`config.mk`:
```
export PLATFORM = ihp-sg13g2
export DESIGN_NAME = sequencer_ws
export DESIGN_NICKNAME = d
export VERILOG_FILES = /design/src/rtl/seq_pkg.sv /design/src/rtl/seq_watchdog.sv /design/src/rtl/sequencer_ws.sv
export SDC_FILE = /design/constraint.sdc
export NUM_CORES = 1
export LEC_CHECK = 0
export BUFFER_PORTS_ARGS = -buffer_cell sg13g2_buf_2
export CAP_MARGIN = 40
export CORE_AREA = 20 20 83 86
export CTS_BUF_LIST = sg13g2_buf_4 sg13g2_buf_8
export DETAILED_ROUTE_END_ITERATION = 8
export DIE_AREA = 0 0 103 106
export PLACE_DENSITY = 0.58
export SLEW_MARGIN = 20
export SYNTH_ARGS = -nofsm -noshare
export SYNTH_HDL_FRONTEND = slang
export SYNTH_SLANG_ARGS = --single-unit
```
`constraint.sdc`:
```
create_clock -name clock -period 1.5 [get_ports clock]
set_clock_uncertainty 0.2 [all_clocks]
set_input_delay 0.15 -clock clock [delete_from_list [all_inputs] [get_ports clock]]
set_output_delay 0.15 -clock clock [all_outputs]
set_load 0.1 [all_outputs]
```
`src/rtl/seq_pkg.sv`:
```
// Shared opcode encodings, state type and opcode legality check for the
// wait-state sequencer.
package seq_pkg;

    localparam int unsigned OP_LOAD  = 0;
    localparam int unsigned OP_STORE = 1;
    localparam int unsigned OP_ADD   = 2;
    localparam int unsigned OP_SUB   = 3;
    localparam int unsigned OP_XOR   = 4;
    localparam int unsigned OP_COMP  = 5;
    localparam int unsigned OP_BNE   = 6;
    localparam int unsigned OP_BEQ   = 7;
    localparam int unsigned OP_JMP   = 8;
    localparam int unsigned OP_NOP   = 9;
    localparam int unsigned OP_HALT  = 15;

    typedef enum logic [3:0] {
        FETCH,
        F_RD,
        F_IR,
        DECODE,
        ST_DAT,
        ST_WR,
        EX_RD,
        EX_LD,
        EX_ALU,
        BR_TK,
        JUMP,
        HALTED,
        FAULT
    } state_t;

    // Codes 10..14 and anything above 15 (wide opcode fields) have no meaning.
    function automatic logic is_illegal_op(input int unsigned code);
        return ((code >= 10) && (code <= 14)) || (code > 15);
    endfunction

endpackage

```
`src/rtl/seq_watchdog.sv`:
```
// Memory-access watchdog: counts waiting cycles, flags when the count saturates.
// Only instantiated when SEQ_TIMEOUT_EN is defined.
module seq_watchdog #(
    parameter int unsigned TMO_W = 4
) (
    input  logic clock,
    input  logic n_reset,
    input  logic clear,
    input  logic enable,
    output logic expired
);

    logic [TMO_W-1:0] count;

    always_ff @(posedge clock or negedge n_reset) begin
        if (!n_reset) begin
            count <= '0;
        end else if (clear) begin
            count <= '0;
        end else if (enable) begin
            count <= count + 1'b1;
        end
    end

    assign expired = (count == {TMO_W{1'b1}});

endmodule

```
`src/rtl/sequencer_ws.sv`:
```
// Multi-cycle control sequencer with memory wait states, BEQ/JMP/NOP/HALT and
// illegal-opcode trap. Define SEQ_TIMEOUT_EN to add the memory-access watchdog.
module sequencer_ws
    import seq_pkg::*;
#(
    parameter int unsigned WORD_W = 8,
    parameter int unsigned OP_W   = 4,
    parameter int unsigned TMO_W  = 4
) (
    input  logic            clock,
    input  logic            n_reset,
    input  logic [OP_W-1:0] op,
    input  logic            z_flag,
    input  logic            mem_ready,
    output logic            ACC_bus,
    output logic            load_ACC,
    output logic            PC_bus,
    output logic            load_PC,
    output logic            load_IR,
    output logic            load_MAR,
    output logic            MDR_bus,
    output logic            load_MDR,
    output logic            ALU_ACC,
    output logic            ALU_add,
    output logic            ALU_sub,
    output logic            ALU_xor,
    output logic            ALU_comp,
    output logic            INC_PC,
    output logic            Addr_bus,
    output logic            CS,
    output logic            R_NW,
    output logic            halted,
    output logic            fault
);

    if (OP_W < 4) begin : g_bad_op_w
        $error("sequencer_ws: OP_W must be at least 4");
    end
    if (WORD_W < 1 || TMO_W < 1) begin : g_bad_w
        $error("sequencer_ws: WORD_W and TMO_W must be non-zero");
    end

    state_t      state, state_next;
    int unsigned op_val;
    logic        in_access;
    logic        wd_expired;

    assign op_val    = 32'(op);
    assign in_access = (state == F_RD) || (state == ST_WR) || (state == EX_RD);

`ifdef SEQ_TIMEOUT_EN
    // Counter is held clear outside access states, so it restarts on every entry.
    seq_watchdog #(
        .TMO_W(TMO_W)
    ) u_watchdog (
        .clock  (clock),
        .n_reset(n_reset),
        .clear  (!in_access),
        .enable (in_access && !mem_ready),
        .expired(wd_expired)
    );
`else
    assign wd_expired = 1'b0;
`endif

    always_ff @(posedge clock or negedge n_reset) begin
        if (!n_reset) begin
            state <= FETCH;
        end else begin
            state <= state_next;
        end
    end

    always_comb begin
        state_next = state;
        case (state)
            FETCH: state_next = F_RD;
            F_RD: begin
                if (mem_ready)       state_next = F_IR;
                else if (wd_expired) state_next = FAULT;
            end
            F_IR: state_next = DECODE;
            DECODE: begin
                if (is_illegal_op(op_val)) begin
                    state_next = FAULT;
                end else begin
                    case (op_val)
                        OP_STORE: state_next = ST_DAT;
                        OP_JMP:   state_next = JUMP;
                        OP_NOP:   state_next = FETCH;
                        OP_HALT:  state_next = HALTED;
                        default:  state_next = EX_RD;
                    endcase
                end
            end
            ST_DAT: state_next = ST_WR;
            ST_WR: begin
                if (mem_ready)       state_next = FETCH;
                else if (wd_expired) state_next = FAULT;
            end
            EX_RD: begin
                if (mem_ready) begin
                    case (op_val)
                        OP_LOAD: state_next = EX_LD;
                        OP_BNE:  state_next = z_flag ? FETCH : BR_TK;
                        OP_BEQ:  state_next = z_flag ? BR_TK : FETCH;
                        OP_ADD, OP_SUB, OP_XOR, OP_COMP: state_next = EX_ALU;
                        default: state_next = FAULT;
                    endcase
                end else if (wd_expired) begin
                    state_next = FAULT;
                end
            end
            EX_LD, EX_ALU, BR_TK, JUMP: state_next = FETCH;
            HALTED: state_next = HALTED;
            FAULT:  state_next = FAULT;
            default: state_next = FETCH;
        endcase
    end

    always_comb begin
        ACC_bus  = 1'b0;
        load_ACC = 1'b0;
        PC_bus   = 1'b0;
        load_PC  = 1'b0;
        load_IR  = 1'b0;
        load_MAR = 1'b0;
        MDR_bus  = 1'b0;
        load_MDR = 1'b0;
        ALU_ACC  = 1'b0;
        ALU_add  = 1'b0;
        ALU_sub  = 1'b0;
        ALU_xor  = 1'b0;
        ALU_comp = 1'b0;
        INC_PC   = 1'b0;
        Addr_bus = 1'b0;
        CS       = 1'b0;
        R_NW     = 1'b0;
        halted   = 1'b0;
        fault    = 1'b0;
        case (state)
            FETCH: begin
                PC_bus   = 1'b1;
                load_MAR = 1'b1;
                INC_PC   = 1'b1;
                load_PC  = 1'b1;
            end
            F_RD, EX_RD: begin
                CS   = 1'b1;
                R_NW = 1'b1;
            end
            F_IR: begin
                MDR_bus = 1'b1;
                load_IR = 1'b1;
            end
            DECODE: begin
                Addr_bus = 1'b1;
                load_MAR = 1'b1;
            end
            ST_DAT: begin
                ACC_bus  = 1'b1;
                load_MDR = 1'b1;
            end
            ST_WR: CS = 1'b1;
            EX_LD: begin
                MDR_bus  = 1'b1;
                load_ACC = 1'b1;
            end
            EX_ALU: begin
                MDR_bus  = 1'b1;
                ALU_ACC  = 1'b1;
                load_ACC = 1'b1;
                ALU_add  = (op_val == OP_ADD);
                ALU_sub  = (op_val == OP_SUB);
                ALU_xor  = (op_val == OP_XOR);
                ALU_comp = (op_val == OP_COMP);
            end
            BR_TK: begin
                MDR_bus = 1'b1;
                load_PC = 1'b1;
            end
            JUMP: begin
                Addr_bus = 1'b1;
                load_PC  = 1'b1;
            end
            HALTED: halted = 1'b1;
            FAULT:  fault  = 1'b1;
            default: ;
        endcase
    end

endmodule

```
After elaboration in Yosys (flattened, before gate mapping)
Index checks and enable logic that the tools add are counted.
{"block": "word_totals", "register_bits": 4, "inputBits": 8, "out_inout_bits": 19, "wordCells": 68}
{"block": "op_classes", "magnitude_cmp": 3, "n_eq_ne": 25, "mux": 26, "reduce_logical": 13}
{"op": "case mux 4 bit (9 select lines)", "n": 1}
{"op": "equality test 4 x 3 -> 1 bit, second input constant", "n": 8}
{"op": "equality test 4 bit, second input constant", "n": 8}
{"op": "zero test 32 bit", "n": 1}
{"op": "case mux 4 bit (4 select lines)", "n": 2}
{"op": "2-to-1 mux 4 bit", "n": 6}
{"op": "2-to-1 mux 1 bit", "n": 17}
{"op": "equality test 4 x 2 -> 1 bit, second input constant", "n": 4}
{"op": "equality test 4 x 1 -> 1 bit, second input constant", "n": 2}
{"op": "OR reduction 2 bit", "n": 4}
{"op": "OR reduction 4 bit", "n": 2}
{"op": "inequality test 2 bit, second input constant", "n": 3}
{"op": "OR reduction 3 bit", "n": 2}
{"op": "greater-or-equal comparator 4 bit, second input constant", "n": 1}
{"op": "> comparator 4 bit, second input constant", "n": 1}
{"op": "less-or-equal comparator 4 bit, second input constant", "n": 1}
{"op": "zero test 4 bit", "n": 1}
{"op": "AND reduction 3 bit", "n": 1}
{"op": "logical AND 1 bit", "n": 1}
{"op": "logical OR 1 bit", "n": 1}

Depth between registers and ports, before layout
Gate-level depths: netlist (run 1).
{"block": "depth", "ltp_word": 5, "mapped_depth": 5, "ltp_nobuf": 5}

Least setup slack after synthesis (run 1)
Ideal clock, no wire load.
{"block": "synth_path", "kind": "register to output", "startpoint": "register state[0]", "endpoint": "output ALU_xor", "arrival_time_ns": 1.760, "t_required_ns": 1.150, "slack_ns": -0.610, "path_stages_with_launch": 4, "n_path_buf": 0, "cell_sequence": "dfrbpq_1 or2_1 or2_1 nor4_1"}
{"block": "synth_via", "elab_chain_len": 2}
{"item": "from (decl)", "line_no": "sequencer_ws.sv:43", "source": "state_t state, state_next;"}
{"item": "from (signal assigned)", "line_no": "sequencer_ws.sv:70", "source": "state <= state_next;"}
{"item": "equality test 4 bit", "line_no": "sequencer_ws.sv:141", "source": "case (state)"}
{"item": "2-to-1 mux 1 bit", "line_no": "sequencer_ws.sv:141"}
{"item": "to (decl)", "line_no": "sequencer_ws.sv:26", "source": "output logic ALU_xor,"}
Every way passes these cells.

Final worst setup path (run 1)
{"block": "layout_path", "startpoint": "register state[0]", "endpoint": "output ALU_comp"}
{"block": "layout_via", "elab_chain_len": 2}
{"item": "equality test 4 bit", "line_no": "sequencer_ws.sv:141"}
{"item": "2-to-1 mux 1 bit", "line_no": "sequencer_ws.sv:141"}
{"item": "to (decl)", "line_no": "sequencer_ws.sv:27", "source": "output logic ALU_comp,"}
Every way passes these cells.

==> results of run 1 <==
power by group through the flow:
| stage | combinational (W) | sequential, W | clock (W) |
|---|---|---|---|
| CTS | 0.00145 | 0.000253 | 0.000101 |
| detailed placement | 0.00144 | 0.000255 | 0 |
| global placement | 0.00143 | 0.000253 | 0 |
| finish | 0.00146 | 0.000253 | 0.0000988 |
| global route | 0.00155 | 0.000258 | 0.000108 |
| floorplan | 0.00106 | 0.000252 | 0 |
cell usage in the layout, fill, tap and decap left out, drive strengths merged:
cell type / n
a21oi: 9
a221oi: 1
a22oi: 4
buf: 41
dfrbpq: 4
dlygate4sd3: 1
inv: 5
nand2: 10
nand2b: 6
nand3: 5
nand3b: 4
nor2: 13
nor2b: 3
nor3: 5
nor4: 3
o21ai: 11
or2: 3
or3: 2
or4: 2
xnor2: 1
xor2: 1
worst max-delay path, cell delays in order, from the launching register on:
cell	delay, ns
dfrbpq_2	0.21
or2_2	0.15
or2_2	0.18
inv_4	0.05
nand2_2	0.07
nor3_2	0.14
buf_16	0.13
final timing paths:
check,endpoint,cells after the start,slack [ns],start
max,ALU_comp,6,0.08,state[0]
min,state[1],3,0.06,mem_ready
max reg2reg,state[3],4,0.31,state[2]
min reg2reg,state[0],2,0.13,state[0]
max in group asynchronous,state[3],2,0.72,n_reset
min in group asynchronous,state[0],2,0.36,n_reset
cell usage after synthesis (all sizes together):
library cell,n
a221oi,1
xor2,1
nand2,10
nor4,3
or4,2
buf,8
or3,2
inv,5
nand2b,6
a21oi,9
o21ai,11
xnor2,1
a22oi,4
or2,3
nor2b,3
nor2,13
nand3,5
nor3,5
dfrbpq,4
nand3b,4
metrics by stage:
stage / area, µm² / hold slack [ns] / power, W / util
4_1_cts: 1715 / 0.05766 / 0.001800 / 0.4543
3_3_place_gp: 1651 / 0.1188 / 0.001684 / 0.4375
6_report: 1744 / 0.06302 / 0.001817 / 0.4620
2_1_floorplan: 1223 / 0.04701 / 0.001315 / -
3_5_place_dp: 1651 / 0.1284 / 0.001690 / 0.4375
5_1_grt: 1744 / 0.1082 / 0.001916 / 0.4620
repair_timing:
| action | CTS | global route |
|---|---|---|
| hold endpoints to repair | 4 | 0 |
| setup buffers | 0 | 2 |
| pin swaps | 0 | 3 |
| gates resized for setup | 2 | 4 |
| setup endpoints to repair | 1 | 5 |
| hold buffers | 1 | 0 |
cell type report:
type                            instances  area share
Clock buffer                            3     0.02497
Inverter                                5     0.01873
Multi-Input combinational cell         83      0.4766
Sequential cell                         4      0.1145
Timing Repair Buffer                   39      0.3652
routing by layer:
| layer | global-route usage | up-vias | wire length [µm] |
|---|---|---|---|
| Metal5 | 0 | - | 0 |
| Metal3 | 0.06188 | 19 | 1484 |
| Metal4 | 0 | 0 | 70 |
| Metal1 | - | 418 | - |
| Metal2 | 0.09149 | 366 | 1427 |
logic make-up (layout without fill, tap and decap cells):
logic type	Yosys count	count (layout)	share of synthesized area
XOR/XNOR	2	2	0.02544
AND/OR/NAND/NOR	56	56	0.4468
flip-flops	4	4	0.1717
buffers and inverters	13	47	0.1463
AO/OA/AOI/OAI	25	25	0.2098
==> impl_metrics.env, run 1 <==
export IMPL_avgViaCountPerCell=5.993
export IMPL_drt_iter0_drc=50
export IMPL_grt_pass1_vias=755
export IMPL_worst_slew_pin_slew_ns=0.2208
export IMPL_grt_max_degree=9
export IMPL_nFillCells=238
export IMPL_syn_inst=100
export IMPL_gp_congestion=0.5444
export IMPL_wire_per_inst_um=22.25
export IMPL_grt_usage=0.03728
export IMPL_fin_nets=144
export IMPL_cts_reportedPaths_clkPinSlew_ns=0.03
export IMPL_power_leakage_nw=143.0
export IMPL_crit_type="reg -> out"
export IMPL_rsz0062_at_grt="no"
export IMPL_first_pass_iters=4
export IMPL_clk_latency_ns=0.15
export IMPL_cap_violations=0
export IMPL_avgSynthCellArea_um2=11.41
export IMPL_setup_violations=0
export IMPL_area_growth_synth_to_final_pct=52.78
export IMPL_sequentialPowerShare=0.139
export IMPL_numCtsBuffers=3
export IMPL_via_count=803
export IMPL_cts_root_buf="buf_4"
export IMPL_critPathMaxFanout=7
export IMPL_p_comb_frac=0.806
export IMPL_p_clk_frac=0.054
export IMPL_hp_class="in -> reg"
export IMPL_rows=16
export IMPL_antenna_found_initial=0
export IMPL_critPathCaptureType="output port"
export IMPL_relSlewSlack=0.9120
export IMPL_pwr_density_cell_nw_per_um2=1042
export IMPL_io_pins=27
export IMPL_regArea_um2=199.6
export IMPL_dp_slack_ns=0.1382
export IMPL_synth_area_um2=1141
export IMPL_cts_sinks=4
export IMPL_diodes=0
export IMPL_largest_reg_flops=4
export IMPL_vdd_drop_max_v=0.01261
export IMPL_max_freq_mhz=704.6
export IMPL_antenna_left=0
export IMPL_core_um2=3774
export IMPL_multiInputGateArea_um2=831.0
export IMPL_synth_nets=108
export IMPL_die_h_um=106
export IMPL_setup_tns_ns=0
export IMPL_ys_types=27
export IMPL_dp_hpwl_um=2511
export IMPL_yosys_warnings=1
export IMPL_portBuffers=26
export IMPL_cts_tree="done"
export IMPL_dieArea_um2=10920
export IMPL_chipWidth_um=103
export IMPL_drv_fanout=0
export IMPL_dp_cells=128
export IMPL_worstPathRequired_ns=1.15
export IMPL_finalHoldViolations=0
export IMPL_netlist_area_leader_share=0.1717
export IMPL_top_regs="state (4)"
export IMPL_outcome="complete, no violations"
export IMPL_synth_seq_cells=4
export IMPL_drt_wl_total_um=2982
export IMPL_yosys_top_cells_area="dfrbpq_1 (17%), o21ai_1 (8.7%), nor2_1 (8.3%)"
export IMPL_crit_path_start_kind="register"
export IMPL_yosysSeqAreaShare=0.1717
export IMPL_taps=0
export IMPL_htreeDepth=1
export IMPL_grt_ovfl_total=0
export IMPL_period_share=0.9462
export IMPL_p_switching_w=0.001043
export IMPL_switching_share=0.5740
export IMPL_start_util=0.3024
export IMPL_instances_no_fill=134
export IMPL_regMostFlops="state"
export IMPL_layout_drive_gt1_share=0.3433
export IMPL_drc=0
export IMPL_synth_top_area_cell="dfrbpq_1"
export IMPL_grt_pass1_wl_um=4629
export IMPL_worst_slack_ns=0.08074
export IMPL_p_int_w=0.0007737
export IMPL_cts_max_path_buffers=2
export IMPL_slew_violations=0
export IMPL_fin_crit_ns=1.419
export IMPL_crit_arrival_ns=1.07
(Power assumes the default switching activity.)
==> inputs of run 2 (changes only) <==
--- a/config.mk
+++ b/config.mk
@@ -5,7 +5,7 @@
 export SDC_FILE = /design/constraint.sdc
 export NUM_CORES = 1
 export LEC_CHECK = 0
-export BUFFER_PORTS_ARGS = -buffer_cell sg13g2_buf_2
+export BUFFER_PORTS_ARGS = -buffer_cell sg13g2_buf_4
 export CAP_MARGIN = 40
 export CORE_AREA = 20 20 83 86
 export CTS_BUF_LIST = sg13g2_buf_4 sg13g2_buf_8
==> impl_metrics.env, run 2 (synthesis results as in run 1) <==
export IMPL_outcome="complete, no violations"
export IMPL_crit_path_frequent_cell="or2_2"
export IMPL_critical_path_cell_chain="or2_2 > or2_2 > inv_4 > nand2_2 > nor3_2 > buf_8"
export IMPL_cts_reportedPaths_clkPinSlew_ns=0.03
export IMPL_grt_usage=0.03795
export IMPL_grt_pass1_wl_um=4651
export IMPL_antenna_found_initial=0
export IMPL_critPathMaxFanout=7
export IMPL_regArea_um2=199.6
export IMPL_critPathCaptureType="output port"
export IMPL_taps=0
export IMPL_numCtsBuffers=3
export IMPL_drt_iter0_drc=33
export IMPL_io_pins=27
export IMPL_power_leakage_nw=144.6
export IMPL_cts_sinks=4
export IMPL_core_um2=3774
export IMPL_cap_violations=0
export IMPL_worst_slew_pin_slew_ns=0.1828
export IMPL_nFillCells=259
export IMPL_first_pass_iters=4
export IMPL_multiInputGateArea_um2=831.0
export IMPL_crit_arrival_ns=1.07
export IMPL_finalHoldViolations=0
export IMPL_instances_no_fill=133
export IMPL_drv_fanout=0
export IMPL_gp_congestion=0.5478
export IMPL_cts_root_buf="buf_4"
export IMPL_hp_class="in -> reg"
export IMPL_top_regs="state (4)"
export IMPL_portBuffers=26
export IMPL_cts_tree="done"
export IMPL_dieArea_um2=10920
export IMPL_fin_crit_ns=1.422
export IMPL_layout_drive_gt1_share=0.3383
export IMPL_mostFrequentLayoutCells="buf_4 (28), o21ai_1 (11), nor2_1 (10)"
export IMPL_metal2Wirelength_um=1400
export IMPL_pwr_density_cell_nw_per_um2=1069
export IMPL_crit_type="reg -> out"
export IMPL_post_cts_setup_buffers=0
export IMPL_chipWidth_um=103
export IMPL_fin_nets=142
export IMPL_regMostFlops="state"
export IMPL_antenna_left=0
export IMPL_drc=0
export IMPL_drt_wl_total_um=2945
export IMPL_relSlewSlack=0.9271
export IMPL_avgViaCountPerCell=5.782
export IMPL_setup_violations=0
export IMPL_cts_max_path_buffers=2
export IMPL_critPathMaxStageDelay_ns=0.21
export IMPL_largest_reg_flops=4
export IMPL_max_freq_mhz=703.1
export IMPL_start_util=0.3024
export IMPL_finalCoreUtilization=0.4212
export IMPL_dp_hpwl_um=2487
export IMPL_diodes=0
export IMPL_grt_ovfl_total=0
export IMPL_rows=16
export IMPL_via_count=769
export IMPL_vdd_drop_max_v=0.008162
export IMPL_route_metal4_wl_um=17
export IMPL_worstPathRequired_ns=1.15
export IMPL_htreeDepth=1
export IMPL_area_growth_synth_to_final_pct=39.27
export IMPL_die_h_um=106
export IMPL_clk_latency_ns=0.15
export IMPL_slew_violations=0
export IMPL_metal3WireLength_um=1527
export IMPL_rsz0062_at_grt="no"
export IMPL_period_share=0.9482
export IMPL_final_common_cell="buf_4"
export IMPL_dp_cells=128
export IMPL_grt_max_degree=9
export IMPL_cp_slowest_cell="dfrbpq_2"
export IMPL_crit_path_start_kind="register"
export IMPL_top_layer="Metal4"
export IMPL_wire_per_inst_um=22.14
export IMPL_grt_pass1_vias=829
[run 2: cell count changes in the layout (fill, tap and decap cells not counted), sizes merged]
cell and change:
buf -2, inv +1
[run 2: final timing paths]
path / from / to / slack, ns / cells past startpoint
hold / removal: mem_ready / state[1] / 0.05 / 3
max in group asynchronous: n_reset / state[0] / 0.72 / 2
min in group asynchronous: n_reset / state[2] / 0.35 / 2
setup / recovery: state[0] / ALU_comp / 0.08 / 6
setup reg to reg: state[1] / state[0] / 0.30 / 5
hold reg to reg: state[0] / state[0] / 0.13 / 2
[run 2: stage by stage]
step / area (µm²) / power [W] / setup slack [ns] / TNS, ns / hold slack (ns)
2_1_floorplan: 1223 / 0.001315 / -0.1265 / -0.2204 / 0.04701
3_3_place_gp: 1511 / 0.001594 / 0.2069 / 0 / 0.1191
3_5_place_dp: 1511 / 0.001593 / 0.1910 / 0 / 0.1225
4_1_cts: 1577 / 0.001705 / 0.02463 / 0 / 0.04634
5_1_grt: 1589 / 0.001787 / 0.006550 / 0 / 0.06842
6_report: 1589 / 0.001699 / 0.07767 / 0 / 0.04742
[run 2: report_power, final]
| group | switching [W] | internal [W] | total [W] |
|---|---|---|---|
| Sequential | 0.0000345 | 0.000218 | 0.000253 |
| Combinational | 0.000963 | 0.000380 | 0.00134 |
| Clock | 0.0000291 | 0.0000745 | 0.000104 |
[run 2: worst max-delay path: cells and delay by family, from the launching register on]
| kind | cells | cell delay (ns) |
|---|---|---|
| simple gates | 4 | 0.54 |
| flops | 1 | 0.21 |
| buf+inv | 2 | 0.18 |
[run 2: layout make-up]
type                            instances  share of cell area
Multi-Input combinational cell         83              0.5228
Timing Repair Buffer                   37              0.3002
Clock buffer                            3             0.02740
Sequential cell                         4              0.1256
Clock inverter                          1            0.003425
Inverter                                5             0.02055
[run 2: what timing repair did]
item / CTS / global route
hold endpoints to repair: 4 / 0
hold buffers: 1 / 0
endpoints found under the setup margin: 0 / 1
gates resized for setup: 0 / 3
[run 2: per-layer routing]
| layer | vias to the layer above | global-route usage |
|---|---|---|
| Metal1 | 416 | - |
| Metal2 | 349 | 0.08598 |
| Metal3 | 4 | 0.06814 |
| Metal4 | 0 | 0 |
| Metal5 | - | 0 |
==> inputs of run 3 (changes only) <==
--- a/config.mk
+++ b/config.mk
@@ -7,11 +7,12 @@
 export LEC_CHECK = 0
 export BUFFER_PORTS_ARGS = -buffer_cell sg13g2_buf_4
 export CAP_MARGIN = 40
-export CORE_AREA = 20 20 83 86
+export CORE_AREA = 18 18 81 84
 export CTS_BUF_LIST = sg13g2_buf_4 sg13g2_buf_8
 export DETAILED_ROUTE_END_ITERATION = 8
-export DIE_AREA = 0 0 103 106
+export DIE_AREA = 0 0 99 102
 export PLACE_DENSITY = 0.58
+export SETUP_SLACK_MARGIN = 0.2
 export SLEW_MARGIN = 20
 export SYNTH_ARGS = -nofsm -noshare
 export SYNTH_HDL_FRONTEND = slang
==> constraint.sdc (replaced) <==
create_clock -name clock -period 1.7 [get_ports clock]
set_clock_uncertainty 0.2 [all_clocks]
set_input_delay 0.17 -clock clock [delete_from_list [all_inputs] [get_ports clock]]
set_output_delay 0.17 -clock clock [all_outputs]
set_load 0.1 [all_outputs]
==> impl_metrics.env, run 3 (synthesis results as in run 1) <==
export IMPL_outcome="complete, no violations"
export IMPL_rr_startpoint="state[2]"
export IMPL_numCtsBuffers=3
export IMPL_holdWs_ns=0.006776
export IMPL_nFillCells=274
export IMPL_drc=0
export IMPL_cts_reportedPaths_clkPinSlew_ns=0.03
export IMPL_area_growth_synth_to_final_pct=40.70
export IMPL_pwr_density_cell_nw_per_um2=956.2
export IMPL_antenna_found_initial=0
export IMPL_regArea_um2=199.6
export IMPL_cts_hold_buffers=0
export IMPL_wire_per_inst_um=23.54
export IMPL_grt_usage=0.04276
export IMPL_rrSetupSlack_ns=0.43
export IMPL_top_regs="state (4)"
export IMPL_cts_root_buf="buf_4"
export IMPL_setup_tns_ns=0
export IMPL_avgViaCountPerCell=5.938
export IMPL_fin_nets=139
export IMPL_crit_path_start_kind="register"
export IMPL_gp_congestion=0.5627
export IMPL_setup_violations=0
export IMPL_p_int_w=0.0006198
export IMPL_grt_ovfl_total=0
export IMPL_p_clk_frac=0.059
export IMPL_timing_rr_end="state[0]"
export IMPL_grt_pass1_vias=811
export IMPL_worstPathRequired_ns=1.33
export IMPL_r2r_cells=5
export IMPL_switching_share=0.5963
export IMPL_critPathMaxFanout=8
export IMPL_rows=17
export IMPL_p_comb_frac=0.795
export IMPL_fin_crit_ns=1.469
export IMPL_largest_reg_flops=4
export IMPL_relSlewSlack=0.9327
export IMPL_cap_violations=0
export IMPL_mostFrequentLayoutCells="buf_4 (25), o21ai_1 (11), nor2_1 (9)"
export IMPL_core_um2=4010
export IMPL_p_switching_w=0.0009155
export IMPL_crit_arrival_ns=1.10
export IMPL_critPathCaptureType="output port"
export IMPL_first_pass_iters=4
export IMPL_rsz0062_at_grt="yes"
export IMPL_io_pins=27
export IMPL_power_leakage_nw=159.2
export IMPL_chipWidth_um=99
export IMPL_worst_slew_pin_slew_ns=0.1687
export IMPL_start_util=0.2846
export IMPL_diodes=0
export IMPL_cts_sinks=4
export IMPL_antenna_left=0
export IMPL_taps=0
export IMPL_drt_wl_total_um=3037
export IMPL_dp_hpwl_um=2520
export IMPL_cts_tree="done"
export IMPL_cts_max_path_buffers=2
export IMPL_crit_type="reg -> out"
export IMPL_regMostFlops="state"
export IMPL_slew_violations=0
export IMPL_clk_latency_ns=0.16
export IMPL_finalHoldViolations=0
export IMPL_drv_fanout=0
export IMPL_dieArea_um2=10100
export IMPL_grt_pass1_wl_um=4845
export IMPL_htreeDepth=1
export IMPL_layout_drive_gt1_share=0.4109
export IMPL_portBuffers=26
export IMPL_sequentialPowerShare=0.146
export IMPL_period_share=0.8644
export IMPL_vdd_drop_max_v=0.007261
export IMPL_die_h_um=102
export IMPL_finalCoreUtilization=0.4005
export IMPL_grt_max_degree=9
export IMPL_drt_iter0_drc=87
export IMPL_via_count=766
export IMPL_hp_class="in -> async"
export IMPL_multiInputGateArea_um2=849.1
export IMPL_final_common_cell="buf_4"
export IMPL_max_freq_mhz=680.5
## run 3: changes by cell type in the layout (fill, tap and decap cells not counted), sizes merged
cell         delta
buf             -2
dlygate4sd3     -1
inv             -1
## run 3: power groups by stage
stage | Combinational [W] | Clock [W] | Sequential (W)
2_1_floorplan | 0.000922 | 0 | 0.000218
3_3_place_gp | 0.00117 | 0 | 0.000223
3_5_place_dp | 0.00117 | 0 | 0.000224
4_1_cts | 0.00118 | 0.0000914 | 0.000223
5_1_grt | 0.00129 | 0.0000987 | 0.000229
6_report | 0.00122 | 0.0000904 | 0.000224
## run 3: area by class of cell
| class | instances | share of cell area |
|---|---|---|
| Inverter | 5 | 0.02260 |
| Multi-Input combinational cell | 83 | 0.5288 |
| Clock buffer | 3 | 0.02712 |
| Timing Repair Buffer | 34 | 0.2972 |
| Sequential cell | 4 | 0.1243 |
## run 3: worst max path at each step
stage,slack (ns),start,endpoint
after floorplan,0.06,state[1],ALU_comp
after global placement,0.37,state[2],state[0]
after detailed placement,0.35,state[3],ALU_comp
after CTS,0.21,state[3],ALU_comp
after global routing,0.17,state[1],ALU_comp
final,0.23,state[1],ALU_comp
## run 3: layer usage
layer / wire (µm) / global-route usage
Metal3: 1406 / 0.06838
Metal5: 0 / 0
Metal2: 1596 / 0.1063
Metal4: 34 / 0
## run 3: through the flow
step	cells	worst slack, ns	instance area (µm²)	power (W)
floorplan	100	0.06171	1208	0.001140
global placement	126	0.3672	1502	0.001397
detailed placement	126	0.3455	1502	0.001396
CTS	129	0.2053	1557	0.001492
global route	129	0.1654	1606	0.001618
finish	129	0.2305	1606	0.001535
## run 3: critical path, stage by stage, from the launching register on
cell      delay, ns
dfrbpq_2       0.21
or2_2          0.18
or2_2          0.18
inv_4          0.04
nand2_2        0.06
nor3_2         0.13
buf_8          0.14
## run 3: repair_timing
| action | CTS | global route |
|---|---|---|
| setup buffers | 0 | 0 |
| endpoints found under the setup margin | 1 | 10 |
| pin swaps | 0 | 2 |
| resized for setup | 2 | 11 |
